<file path="src/rtl/fast_pulse_accumulator.sv">
// fast_pulse_accumulator
//
// Counts single-cycle event pulses arriving from the slow-to-fast
// synchronizer and hands them downstream in batches. A batch is closed and
// reported either when its running count reaches THRESH, or when TIMEOUT
// cycles have passed since its first pulse. Reports use a valid/ready
// handshake. Pulses that arrive while a report is stalled keep accumulating
// into the next batch, so none are lost unless the counter saturates.
//
// Optional feature macro: FAST_PULSE_ACC_OVF_FLAG_EN
//   When defined, a sticky overflow output flags pulses dropped because the
//   accumulator was already at its maximum value. It is cleared only by rst.
//
// Ports:
//   clk_fast   in   fast clock, rising edge
//   rst        in   synchronous active-high reset
//   pulse_in   in   single-cycle event pulse
//   evt_valid  out  report available
//   evt_ready  in   consumer accepts the report
//   evt_count  out  number of events in the report (CNT_W bits)
//   busy       out  state is not IDLE
//   overflow   out  sticky saturation flag (only with the macro defined)

module fast_pulse_accumulator #(
    parameter int unsigned CNT_W   = 8,
    parameter int unsigned THRESH  = 16,
    parameter int unsigned TIMEOUT = 64,
    parameter int unsigned TMR_W   = 16
) (
    input  logic             clk_fast,
    input  logic             rst,
    input  logic             pulse_in,
    output logic             evt_valid,
    input  logic             evt_ready,
    output logic [CNT_W-1:0] evt_count,
    output logic             busy
`ifdef FAST_PULSE_ACC_OVF_FLAG_EN
    ,
    output logic             overflow
`endif
);

    typedef enum logic [1:0] {
        IDLE,
        ACCUM,
        REPORT
    } state_t;

    localparam logic [CNT_W-1:0] ACC_MAX  = '1;
    localparam logic [CNT_W-1:0] THRESH_V = CNT_W'(THRESH);
    localparam logic [TMR_W-1:0] TMO_V    = TMR_W'(TIMEOUT);
    localparam logic [TMR_W-1:0] TMR_ONE  = TMR_W'(1);

    state_t           state;
    logic [CNT_W-1:0] acc;
    logic [TMR_W-1:0] timer;

    logic [CNT_W-1:0] acc_next;
    logic             thresh_hit;
    logic             timer_done;
    logic             acc_full;

    // Saturating increment: a pulse on a full accumulator is dropped.
    always_comb begin
        acc_full   = (acc == ACC_MAX);
        acc_next   = (pulse_in && !acc_full) ? acc + CNT_W'(1) : acc;
        thresh_hit = (acc_next >= THRESH_V);
        timer_done = (timer == TMO_V);
    end

    always_ff @(posedge clk_fast) begin
        if (rst) begin
            state     <= IDLE;
            acc       <= '0;
            timer     <= '0;
            evt_valid <= 1'b0;
            evt_count <= '0;
            busy      <= 1'b0;
        end else begin
            unique case (state)
                IDLE: begin
                    if (pulse_in) begin
                        busy <= 1'b1;
                        if (thresh_hit) begin
                            evt_count <= acc_next;
                            evt_valid <= 1'b1;
                            acc       <= '0;
                            state     <= REPORT;
                        end else begin
                            acc   <= acc_next;
                            timer <= TMR_ONE;
                            state <= ACCUM;
                        end
                    end
                end

                ACCUM: begin
                    // Threshold and timeout both report acc_next, so the
                    // shared branch gives threshold its priority for free.
                    if (thresh_hit || timer_done) begin
                        evt_count <= acc_next;
                        evt_valid <= 1'b1;
                        acc       <= '0;
                        state     <= REPORT;
                    end else begin
                        acc   <= acc_next;
                        timer <= timer + TMR_ONE;
                    end
                end

                REPORT: begin
                    if (evt_ready) begin
                        if (thresh_hit) begin
                            // Back-to-back report: evt_valid stays high.
                            evt_count <= acc_next;
                            acc       <= '0;
                        end else if (acc_next != '0) begin
                            evt_valid <= 1'b0;
                            acc       <= acc_next;
                            timer     <= TMR_ONE;
                            state     <= ACCUM;
                        end else begin
                            evt_valid <= 1'b0;
                            busy      <= 1'b0;
                            state     <= IDLE;
                        end
                    end else begin
                        // Stalled: evt_count holds, pulses keep counting.
                        acc <= acc_next;
                    end
                end

                default: begin
                    state     <= IDLE;
                    acc       <= '0;
                    evt_valid <= 1'b0;
                    busy      <= 1'b0;
                end
            endcase
        end
    end

`ifdef FAST_PULSE_ACC_OVF_FLAG_EN
    always_ff @(posedge clk_fast) begin
        if (rst) begin
            overflow <= 1'b0;
        end else if (pulse_in && acc_full) begin
            overflow <= 1'b1;
        end
    end
`endif

endmodule

</file>
<file path="config.mk">
export PLATFORM = ihp-sg13g2
export DESIGN_NAME = fast_pulse_accumulator
export DESIGN_NICKNAME = d
export VERILOG_FILES = /design/src/rtl/fast_pulse_accumulator.sv
export SDC_FILE = /design/constraint.sdc
export NUM_CORES = 1
export LEC_CHECK = 0
export BUFFER_PORTS_ARGS = -buffer_cell sg13g2_buf_2
export CAP_MARGIN = 40
export CORE_MARGIN = 18
export CORE_UTILIZATION = 61
export DETAILED_ROUTE_END_ITERATION = 10
export GPL_TIMING_DRIVEN = 1
export PLACE_DENSITY_LB_ADDON = 0.2
export SLEW_MARGIN = 40
export SYNTH_ARGS = -nofsm -noshare
export SYNTH_HDL_FRONTEND = slang
export SYNTH_SLANG_ARGS = --single-unit
</file>
<file path="constraint.sdc">
create_clock -name clk_fast -period 1.54 [get_ports clk_fast]
set_input_delay 0.462 -clock clk_fast [delete_from_list [all_inputs] [get_ports clk_fast]]
set_output_delay 0.462 -clock clk_fast [all_outputs]
set_load 0.05 [all_outputs]
</file>
Word-level counts from Yosys, hierarchy flattened
Index checks and enable logic that the tools add are counted.
{"block": "classes", "n_eq_ne": 14, "bitwise_logic": 1, "mux": 38, "addsub": 2, "order_cmp": 1, "n_reduce_logical": 12}
{"operator": "$mux W16", "count": 6}
{"operator": "$mux W8", "count": 11}
{"operator": "$pmux W16 S3", "count": 1}
{"operator": "$pmux W8 S3", "count": 2}
{"operator": "$ne A2 B2 Y1 const B", "count": 9}
{"operator": "$add A16 B1 Y16 const B", "count": 1}
{"operator": "$eq A16 B7 Y1 const B", "count": 1}
{"operator": "$mux W1", "count": 10}
{"operator": "$mux W2", "count": 5}
{"operator": "$reduce_and A5 Y1", "count": 2}
{"operator": "$add A8 B1 Y8 const B", "count": 1}
{"operator": "$eq A8 B8 Y1 const B", "count": 1}
{"operator": "$ge A8 B5 Y1 const B", "count": 1}
{"operator": "$reduce_and A4 Y1", "count": 2}
{"operator": "$reduce_bool A8 Y1", "count": 1}
{"operator": "$reduce_and A7 Y1", "count": 1}
{"operator": "$pmux W1 S3", "count": 2}
{"operator": "$pmux W2 S3", "count": 1}
{"operator": "$ne A4 B4 Y1 const B", "count": 1}
{"operator": "$reduce_bool A3 Y1", "count": 1}
{"operator": "$eq A2 B1 Y1 const B", "count": 1}
{"operator": "$eq A2 B2 Y1 const B", "count": 1}
{"operator": "$logic_not A2 Y1", "count": 1}
{"operator": "$reduce_and A2 Y1", "count": 1}
{"operator": "4 further kinds", "count": 4}
{"block": "totals", "word_cells": 74, "regBits": 36, "out_inout_bits": 10, "input_bits": 4}

Logic depth before layout (Yosys ltp)
Gate-level depths: netlist (run 1).
{"block": "logic_depth", "word_depth": 9, "depth_mapped": 7}

Worst setup path before layout (run 1)
OpenSTA, ideal clock, no wires.
{"block": "synth_path", "path_type": "in2reg", "startpoint": "input pulse_in", "endpoint": "register timer[0]", "t_arrival_ps": 1277, "t_required_ps": 1421, "stages": 7, "path_slack_ps": 145, "setup_ps": 119, "path_cell_list": "buf_2 -> and3_1 -> a21oi_2 -> nand4_1 -> buf_2 -> o21ai_1 -> and3_1"}
{"block": "synth_between", "elab_chain_len": 6, "word_cells_on_any_way": 11}
{"element": "start, declared", "line": "32", "text": "input logic pulse_in,"}
{"element": "$logic_and A1 B1 Y1", "line": "66", "text": "acc_next = (pulse_in && !acc_full) ? acc + CNT_W'(1) : acc;"}
{"element": "$mux W8", "line": "66"}
{"element": "$ge A8 B5 Y1", "line": "67", "text": "thresh_hit = (acc_next >= THRESH_V);"}
{"element": "$logic_or A1 B1 Y1", "line": "100", "text": "if (thresh_hit || timer_done) begin"}
{"element": "$ne A2 B2 Y1 (no source line)"}
{"element": "$reduce_and A7 Y1 (no source line) *"}
{"element": "end signal, assigned", "line": "107", "text": "timer <= timer + TMR_ONE;"}
{"element": "end, declared", "line": "56", "text": "logic [TMR_W-1:0] timer;"}
Every way passes the cells marked *; elsewhere a longest branch is shown, timed or not.
A chain may end at the register's enable or synchronous reset.

Final worst setup path (run 1)
{"block": "layout_path", "startpoint": "register acc[4]", "endpoint": "register timer[5]"}
{"block": "layout_between", "elab_chain_len": 8, "word_cells_on_any_way": 13}
{"element": "start, declared", "line": "55", "text": "logic [CNT_W-1:0] acc;"}
{"element": "start signal, assigned", "line": "90", "text": "acc <= acc_next;"}
{"element": "start signal, assigned", "line": "106", "text": "acc <= acc_next;"}
{"element": "start signal, assigned", "line": "119", "text": "acc <= acc_next;"}
{"element": "branches (longest 3 deep; another with $add A8 B1 Y8)"}
{"element": "$mux W8 *", "line": "66"}
{"element": "$ge A8 B5 Y1", "line": "67"}
{"element": "$logic_or A1 B1 Y1", "line": "100"}
{"element": "$ne A2 B2 Y1 (no source line)"}
{"element": "$reduce_and A7 Y1 (no source line) *"}
Every way passes the cells marked *.

==> flow_summary.ini, run 1 <==
[clock_tree]
numClockSinks = 36
cts_buffers = 9
htree_levels = 3
cts_tree = done
clk_latency_ps = 230
hold_buffers = 0
cts_setup_buffers = 0
clk_pin_slew_ps = 40
clock-root-buffer = buf_4
ctsLongestPathBuffers = 2
cts_resized = 0

[critical_path]
startpoint_type = register
critical_path_arrival_ps = 1480
end_kind = register
cp.required_ps = 1620
crit_path_max_fanout = 6
rrSetupSlack_ps = 140
crit_type = register to register

[floorplan]
io_pins = 14
coreArea_sq_um = 6950
die_y_microns = 120
die_area_sq_um = 14500
tapCellCount = 0
initial_core_util_pct = 62.3
die_w_microns = 120
num_rows = 22

[layout]
nNetsFinal = 382
areaGrowthSynthToFinish_pct = 14.0
antenna_cells = 0
final_cell_mix = dfrbpq_1 (36), tiehi (36), buf_1 (32)
final_area_sq_um = 4930
final_layout_size_suffix_gt1_share_pct = 9.21
fin_util_pct = 71.0

[logic_synthesis]
synth_comb_area_leader = simple AND/OR/NAND/NOR gates
synth_compound_area_share_pct = 16.1
synth_mux_area_share_pct = 3.35
yosys.area_share.simple_pct = 31.8
syn_avg_cell_area_sq_um = 14.4
netlist_instances = 301
synth_cell_types = 35
yosys_register_bits = 36
yosysSeqAreaShare_pct = 40.8
synthesis.area_sq_um = 4330
ys_warn_count = 1
synth_xor_area_share_pct = 1.01

[global_route]
antenna_found_initial = 0
grt_use_total_pct = 7.79
grt_remaining_overflow = 0
grt_pass1_wl_microns = 12800
grt_max_degree = 9
grt_pass1_vias = 2301

[place]
dp_hpwl_microns = 5790
placed_area_sq_um = 4780
place.gp.congestion = 0.462
numPortBuffers = 13

[routing]
antenna_left = 0
dr.pass1.iters = 4
viasPerCell = 6.08
wl_per_cell_microns = 19.7
route.detailed.drc = 0
drt_iter0_markers = 162
wl_microns = 7500
vias = 2309

[power]
peakVddDrop_v = 0.00370
p_total_mw = 1.85
p_leak_nw = 146
powerDensity_nw_per_um2 = 375

[timing]
setup_viol = 0
relSlewSlack_pct = 84.9
hold_viol = 0
timing.fmax_ghz = 0.716
fin_setup_tns_ps = 0
drv_fanout = 0
fin_crit_ps = 1400
finalCritPeriodShare_pct = 90.7
whs_ps = 318
drv_slew = 0
worst_slew_pin_slew_ps = 379
grt_setup_unrepaired = false
skew_ps = 7.51

[min_path]
hold_class = register to register

[run]
max_cap_violations = 0

[status]
outcome = completed
-- final cells by class --
| class | count | area, sq um |
|---|---|---|
| clock buffers | 9 | 131 |
| repair buffers | 49 | 386 |
| flip-flops and latches | 36 | 1760 |
| inverters | 20 | 109 |
| clock inverters | 4 | 21.8 |
| tie cells | 36 | 261 |
| fillers | 347 | 2010 |
| multi-input cells | 226 | 2260 |
-- worst max-delay path: stages, from the launching register on --
cell and delay (ps):
dfrbpq_1 240, nor4_2 230, o21ai_1 130, buf_1 100, a21oi_2 120, buf_1 140
nand4_1 120, a221oi_1 180
-- stage by stage --
step	instances	setup WS, ps
6_report	380	143
2_1_floorplan	336	145
5_1_grt	380	26.5
3_5_place_dp	367	26.8
3_3_place_gp	367	6.60
4_1_cts	380	162
-- where the power goes --
| part | switching, mW | internal (mW) |
|---|---|---|
| Sequential | 0.0129 | 1.28 |
| Combinational | 0.0846 | 0.0372 |
| Clock | 0.214 | 0.222 |
| Total | 0.311 | 1.54 |
-- flip-flops by register name, summed over array words and instances, names as in the netlist --
name and count:
timer 16, evt_valid 1, evt_count 8, acc 8
state 2, busy 1
-- worst paths after layout --
kind         endpoint  cells after the start   start
max          timer[5]                      7  acc[4]
min              busy                      2    busy
max reg2reg  timer[5]                      7  acc[4]
min reg2reg      busy                      2    busy
-- logic make-up (layout without fill, tap and decap cells) --
family                    after synthesis  after routing
AOI/OAI and AO/OA                      68             68
xor gates and xnor gates                3              3
buffers and inverters                  38             82
DFF                                    36             36
muxes                                   8              8
other                                   1             36
and+or+nand+nor                       147            147
-- cells in the mapped netlist (all sizes together) --
library cell	n	area, sq um
nor2b	10	90.7
a221oi	9	131
nand2	22	160
nand4	12	131
or4	3	45.4
xnor2	3	43.5
inv	20	109
nor4	12	142
o21ai	28	254
or3	1	12.7
nor3	22	200
and3	4	50.8
dfrbpq	36	1760
dlygate4sd2	1	14.5
buf	17	172
nand3	23	209
nor2	23	171
nand3b	3	38.1
a21o	1	12.7
and4	3	47.2
a22oi	2	21.7
a21oi	28	276
mux2	8	145
tiehi	1	7.26
nand2b	4	36.3
and2	3	27.2
or2	2	18.1
-- routing by layer --
layer   global-route usage (%)  routed length [microns]  vias up
Metal1                       -                        -     1234
Metal4                       0                      267        2
Metal2                    19.1                     3740     1026
Metal3                    12.8                     3490       47
Metal5                       0                        8        -
Power figures use the tool's default switching activity.
==> run 2: changes to the inputs <==
--- a/config.mk
+++ b/config.mk
@@ -8,11 +8,11 @@
 export BUFFER_PORTS_ARGS = -buffer_cell sg13g2_buf_2
 export CAP_MARGIN = 40
 export CORE_MARGIN = 18
-export CORE_UTILIZATION = 61
+export CORE_UTILIZATION = 66
 export DETAILED_ROUTE_END_ITERATION = 10
 export GPL_TIMING_DRIVEN = 1
 export PLACE_DENSITY_LB_ADDON = 0.2
-export SLEW_MARGIN = 40
+export SLEW_MARGIN = 20
 export SYNTH_ARGS = -nofsm -noshare
 export SYNTH_HDL_FRONTEND = slang
 export SYNTH_SLANG_ARGS = --single-unit
==> constraint.sdc (replaced) <==
create_clock -name clk_fast -period 1.7 [get_ports clk_fast]
set_input_delay 0.51 -clock clk_fast [delete_from_list [all_inputs] [get_ports clk_fast]]
set_output_delay 0.51 -clock clk_fast [all_outputs]
set_load 0.05 [all_outputs]
==> flow_summary.ini, run 2 (synthesis gave the netlist of run 1 again) <==
[timing]
hold_viol = 0
worst_slew_pin_slew_ps = 379
grt_setup_unrepaired = false
skew_ps = 5.65
finalCritPeriodShare_pct = 86.1
worst_slack_ps = 237
fin_crit_ps = 1460
setup_viol = 0
whs_ps = 320
drv_slew = 0
drv_fanout = 0
fin_setup_tns_ps = 0
relSlewSlack_pct = 84.9
timing.fmax_ghz = 0.684

[place]
numPortBuffers = 13
place.gp.congestion = 0.458
place_ws_ps = 45.1
placed_area_sq_um = 4730
dp_hpwl_microns = 5930

[routing]
antenna_left = 0
route.detailed.drc = 0
wl_per_cell_microns = 21.0
vias = 2376
drt_iter0_markers = 140
wl_metal3_microns = 3550
wl_microns = 7800
wl_metal4_microns = 408
viasPerCell = 6.39
dr.pass1.iters = 4
metal2_length_microns = 3830

[power]
sw_frac_of_total_pct = 17.2
p_int_mw = 1.39
p_total_mw = 1.68
powerDensity_nw_per_um2 = 344
seq_power_share_pct = 69.8
clockPowerShare_pct = 23.8
p_comb_share_pct = 6.4
power_switching_uw = 290
peakVddDrop_v = 0.00288
p_leak_nw = 114

[layout]
final_layout_size_suffix_gt1_share_pct = 8.87
nNetsFinal = 374
top_regs = timer: 16 flops, acc: 8 flops, evt_count: 8 flops
largest_reg_flops = 16
final_cell_mix = dfrbpq_1 (36), tiehi (36), o21ai_1 (28)
areaGrowthSynthToFinish_pct = 12.9
antenna_cells = 0
largest-register = timer
final_area_sq_um = 4890

[critical_path]
end_kind = register
reg2reg_from = acc[5]
crit_path_max_fanout = 7
critPathMaxStageDelay_ps = 250
crit_chain = buf_1 -> or4_2 -> a21oi_2 -> nand4_1 -> buf_1 -> buf_1 -> nor3_1 -> o21ai_1
startpoint = acc[5]
crit_type = register to register
startpoint_type = register
cp.required_ps = 1800
critPathMostFrequentCell = buf_1
critical_path_arrival_ps = 1570
crit_slowest_cell = or4_2
rrSetupSlack_ps = 240

[min_path]
worstHoldStart = busy
hold_class = register to register

[global_route]
antenna_found_initial = 0
grt_max_degree = 9
grt_pass1_vias = 2308
grt_use_total_pct = 8.26
grt_remaining_overflow = 0
grt_pass1_wl_microns = 13000

[clock_tree]
clk_latency_ps = 230
htree_levels = 3
cts_tree = done
numClockSinks = 36
ctsLongestPathBuffers = 2
cts_buffers = 9
cts_setup_buffers = 0
cts_resized = 0
clk_pin_slew_ps = 40
hold_buffers = 0
clock-root-buffer = buf_4

[floorplan]
tapCellCount = 0
num_rows = 21
initial_core_util_pct = 67.6
die_w_microns = 117
die_y_microns = 117
io_pins = 14
coreArea_sq_um = 6400
die_area_sq_um = 13700

[status]
outcome = completed

[run]
max_cap_violations = 0
run 2: cell types whose count changed in the layout (fill, tap and decap cells not counted), sizes merged:
cell,delta
buf,-8
run 2: area by class of cell:
cell class	count	area, sq um
multi-input cells	226	2260
clock inverters	4	21.8
clock buffers	9	131
flip-flops and latches	36	1760
inverters	20	109
fillers	304	1520
repair buffers	41	339
tie cells	36	261
run 2: layer usage:
layer	vias up	share of wire, %	global-route usage (%)
Metal1	1216	-	-
Metal2	1063	49	21.3
Metal3	95	45	12.8
Metal4	2	5.2	0
Metal5	-	0.22	0
run 2: critical path, delay by kind of cell (launching register included):
kind                   cells  cell delay (ps)
flip-flops                 1              200
buffers and inverters      3              440
AO/OA/AOI/OAI              2              190
AND/OR/NAND/NOR            3              510
run 2: power groups by stage:
stage / sequential, mW / clock, mW / combinational [mW]
after detailed placement: 1.19 / 0 / 0.104
after global placement: 1.19 / 0 / 0.101
after global routing: 1.17 / 0.445 / 0.121
after floorplan: 1.19 / 0 / 0.0751
after CTS: 1.17 / 0.410 / 0.104
final: 1.17 / 0.400 / 0.108
run 2: through the flow:
stage | util (%) | std cells
global placement | 74.0 | 359
detailed placement | 74.0 | 359
global route | 76.3 | 372
CTS | 76.3 | 372
finish | 76.3 | 372
floorplan | - | 336
run 2: path summary, 6_finish.rpt:
kind,end,depth (start not counted)
setup / recovery,timer[8],8
hold / removal,busy,2
setup reg to reg,timer[8],8
hold reg to reg,busy,2
==> run 3: changes to the inputs <==
--- a/config.mk
+++ b/config.mk
@@ -8,7 +8,7 @@
 export BUFFER_PORTS_ARGS = -buffer_cell sg13g2_buf_2
 export CAP_MARGIN = 40
 export CORE_MARGIN = 18
-export CORE_UTILIZATION = 66
+export CORE_UTILIZATION = 55
 export DETAILED_ROUTE_END_ITERATION = 10
 export GPL_TIMING_DRIVEN = 1
 export PLACE_DENSITY_LB_ADDON = 0.2
==> flow_summary.ini, run 3 (synthesis gave the netlist of run 1 again) <==
[timing]
worst_slew_pin_slew_ps = 367
skew_ps = 8.01
relSlewSlack_pct = 85.4
timing.fmax_ghz = 0.680
grt_setup_unrepaired = false
finalCritPeriodShare_pct = 86.6
fin_crit_ps = 1470
fin_setup_tns_ps = 0
drv_fanout = 0
hold_viol = 0
setup_viol = 0
drv_slew = 0

[power]
powerDensity_nw_per_um2 = 347
peakVddDrop_v = 0.00354
p_comb_share_pct = 6.4
sw_frac_of_total_pct = 17.5
p_leak_nw = 190
power_switching_uw = 295
clockPowerShare_pct = 24.1
seq_power_share_pct = 69.5
p_int_mw = 1.39

[clock_tree]
cts_setup_buffers = 0
clock-root-buffer = buf_4
numClockSinks = 36
clk_latency_ps = 230
cts_tree = done
ctsLongestPathBuffers = 2
hold_buffers = 0
cts_buffers = 9
cts_resized = 0
htree_levels = 3
clk_pin_slew_ps = 40

[floorplan]
coreArea_sq_um = 7680
num_rows = 23
io_pins = 14
tapCellCount = 0
die_w_microns = 125
initial_core_util_pct = 56.4
die_area_sq_um = 15600
die_y_microns = 125

[global_route]
grt_pass1_vias = 2332
antenna_found_initial = 0
grt_max_degree = 9
grt_use_total_pct = 7.21
grt_remaining_overflow = 0
grt_pass1_wl_microns = 13100

[status]
outcome = completed

[routing]
wl_metal4_microns = 168
dr.pass1.iters = 4
dr.max_layer_used = Metal4
vias = 2277
antenna_left = 0
route.detailed.drc = 0
metal2_length_microns = 3950
wl_per_cell_microns = 20.8
wl_metal3_microns = 3580
wl_microns = 7700
drt_iter0_markers = 166
viasPerCell = 6.15

[layout]
final_cell_mix = dfrbpq_1 (36), tiehi (36), o21ai_1 (28)
nNetsFinal = 372
final_layout_size_suffix_gt1_share_pct = 8.92
top_regs = timer: 16 flops, acc: 8 flops, evt_count: 8 flops
largest_reg_flops = 16
fin_util_pct = 63.3
areaGrowthSynthToFinish_pct = 12.2
fillers = 427
antenna_cells = 0
largest-register = timer

[min_path]
min_path_cells = 2
hold_class = register to register

[critical_path]
crit_slowest_cell = nor4_1
ff2ff_path_depth = 8
crit_type = primary input to register
crit_path_max_fanout = 8
end_kind = register
crit_chain = buf_2 -> nor4_1 -> nand3_1 -> nand4_1 -> buf_1 -> buf_1 -> nor3_1 -> o21ai_1
cp.required_ps = 1800
critPathMaxStageDelay_ps = 260
startpoint_type = primary input
critPathMostFrequentCell = buf_1
critical_path_arrival_ps = 1570

[run]
max_cap_violations = 0

[place]
dp_hpwl_microns = 5800
place.gp.congestion = 0.469
numPortBuffers = 13
==> run 3: changes by cell type in the layout (fill, tap and decap cells not counted), sizes merged <==
| cell | before | now |
|---|---|---|
| buf | 50 | 48 |
==> run 3: critical path: cells and delay by family <==
| family | cells | cell delay [ps] |
|---|---|---|
| AND/OR/NAND/NOR | 4 | 530 |
| buffers and inverters | 3 | 420 |
| AO/OA/AOI/OAI | 1 | 90 |
==> run 3: metal layers <==
metal | track usage, % | vias up
Metal5 | 0 | -
Metal4 | 0 | 0
Metal3 | 11.7 | 47
Metal2 | 17.9 | 1017
Metal1 | - | 1213
==> run 3: worst paths after layout <==
kind	to	start	slack, ps
hold / removal	timer[15]	timer[15]	310
hold reg to reg	timer[15]	timer[15]	310
setup / recovery	timer[12]	pulse_in	230
setup reg to reg	timer[12]	acc[5]	280
==> run 3: cell type report <==
class / instances / area, sq um / share of cell area, %
clock buffers: 9 / 131 / 2.69
clock inverters: 4 / 21.8 / 0.448
inverters: 20 / 109 / 2.24
multi-input cells: 226 / 2260 / 46.5
flip-flops and latches: 36 / 1760 / 36.3
tie cells: 36 / 261 / 5.38
repair buffers: 39 / 310 / 6.39
==> run 3: per-stage QoR <==
stage / power (mW) / cells / worst slack (ps) / hold WS [ps] / cell area (sq um)
5_1_grt: 1.75 / 370 / 111 / 350 / 4860
3_5_place_dp: 1.29 / 357 / 35.6 / 309 / 4700
6_report: 1.69 / 370 / 228 / 309 / 4860
4_1_cts: 1.70 / 370 / 265 / 320 / 4860
2_1_floorplan: 1.26 / 336 / 257 / 283 / 4580
3_3_place_gp: 1.29 / 357 / 80.1 / 304 / 4700
==> run 3: power by group through the flow <==
stage | sequential, mW | combinational [mW] | clock (mW)
after floorplan | 1.19 | 0.0751 | 0
after global routing | 1.17 | 0.122 | 0.452
final | 1.17 | 0.108 | 0.406
after CTS | 1.17 | 0.106 | 0.419
after detailed placement | 1.19 | 0.106 | 0
after global placement | 1.19 | 0.102 | 0
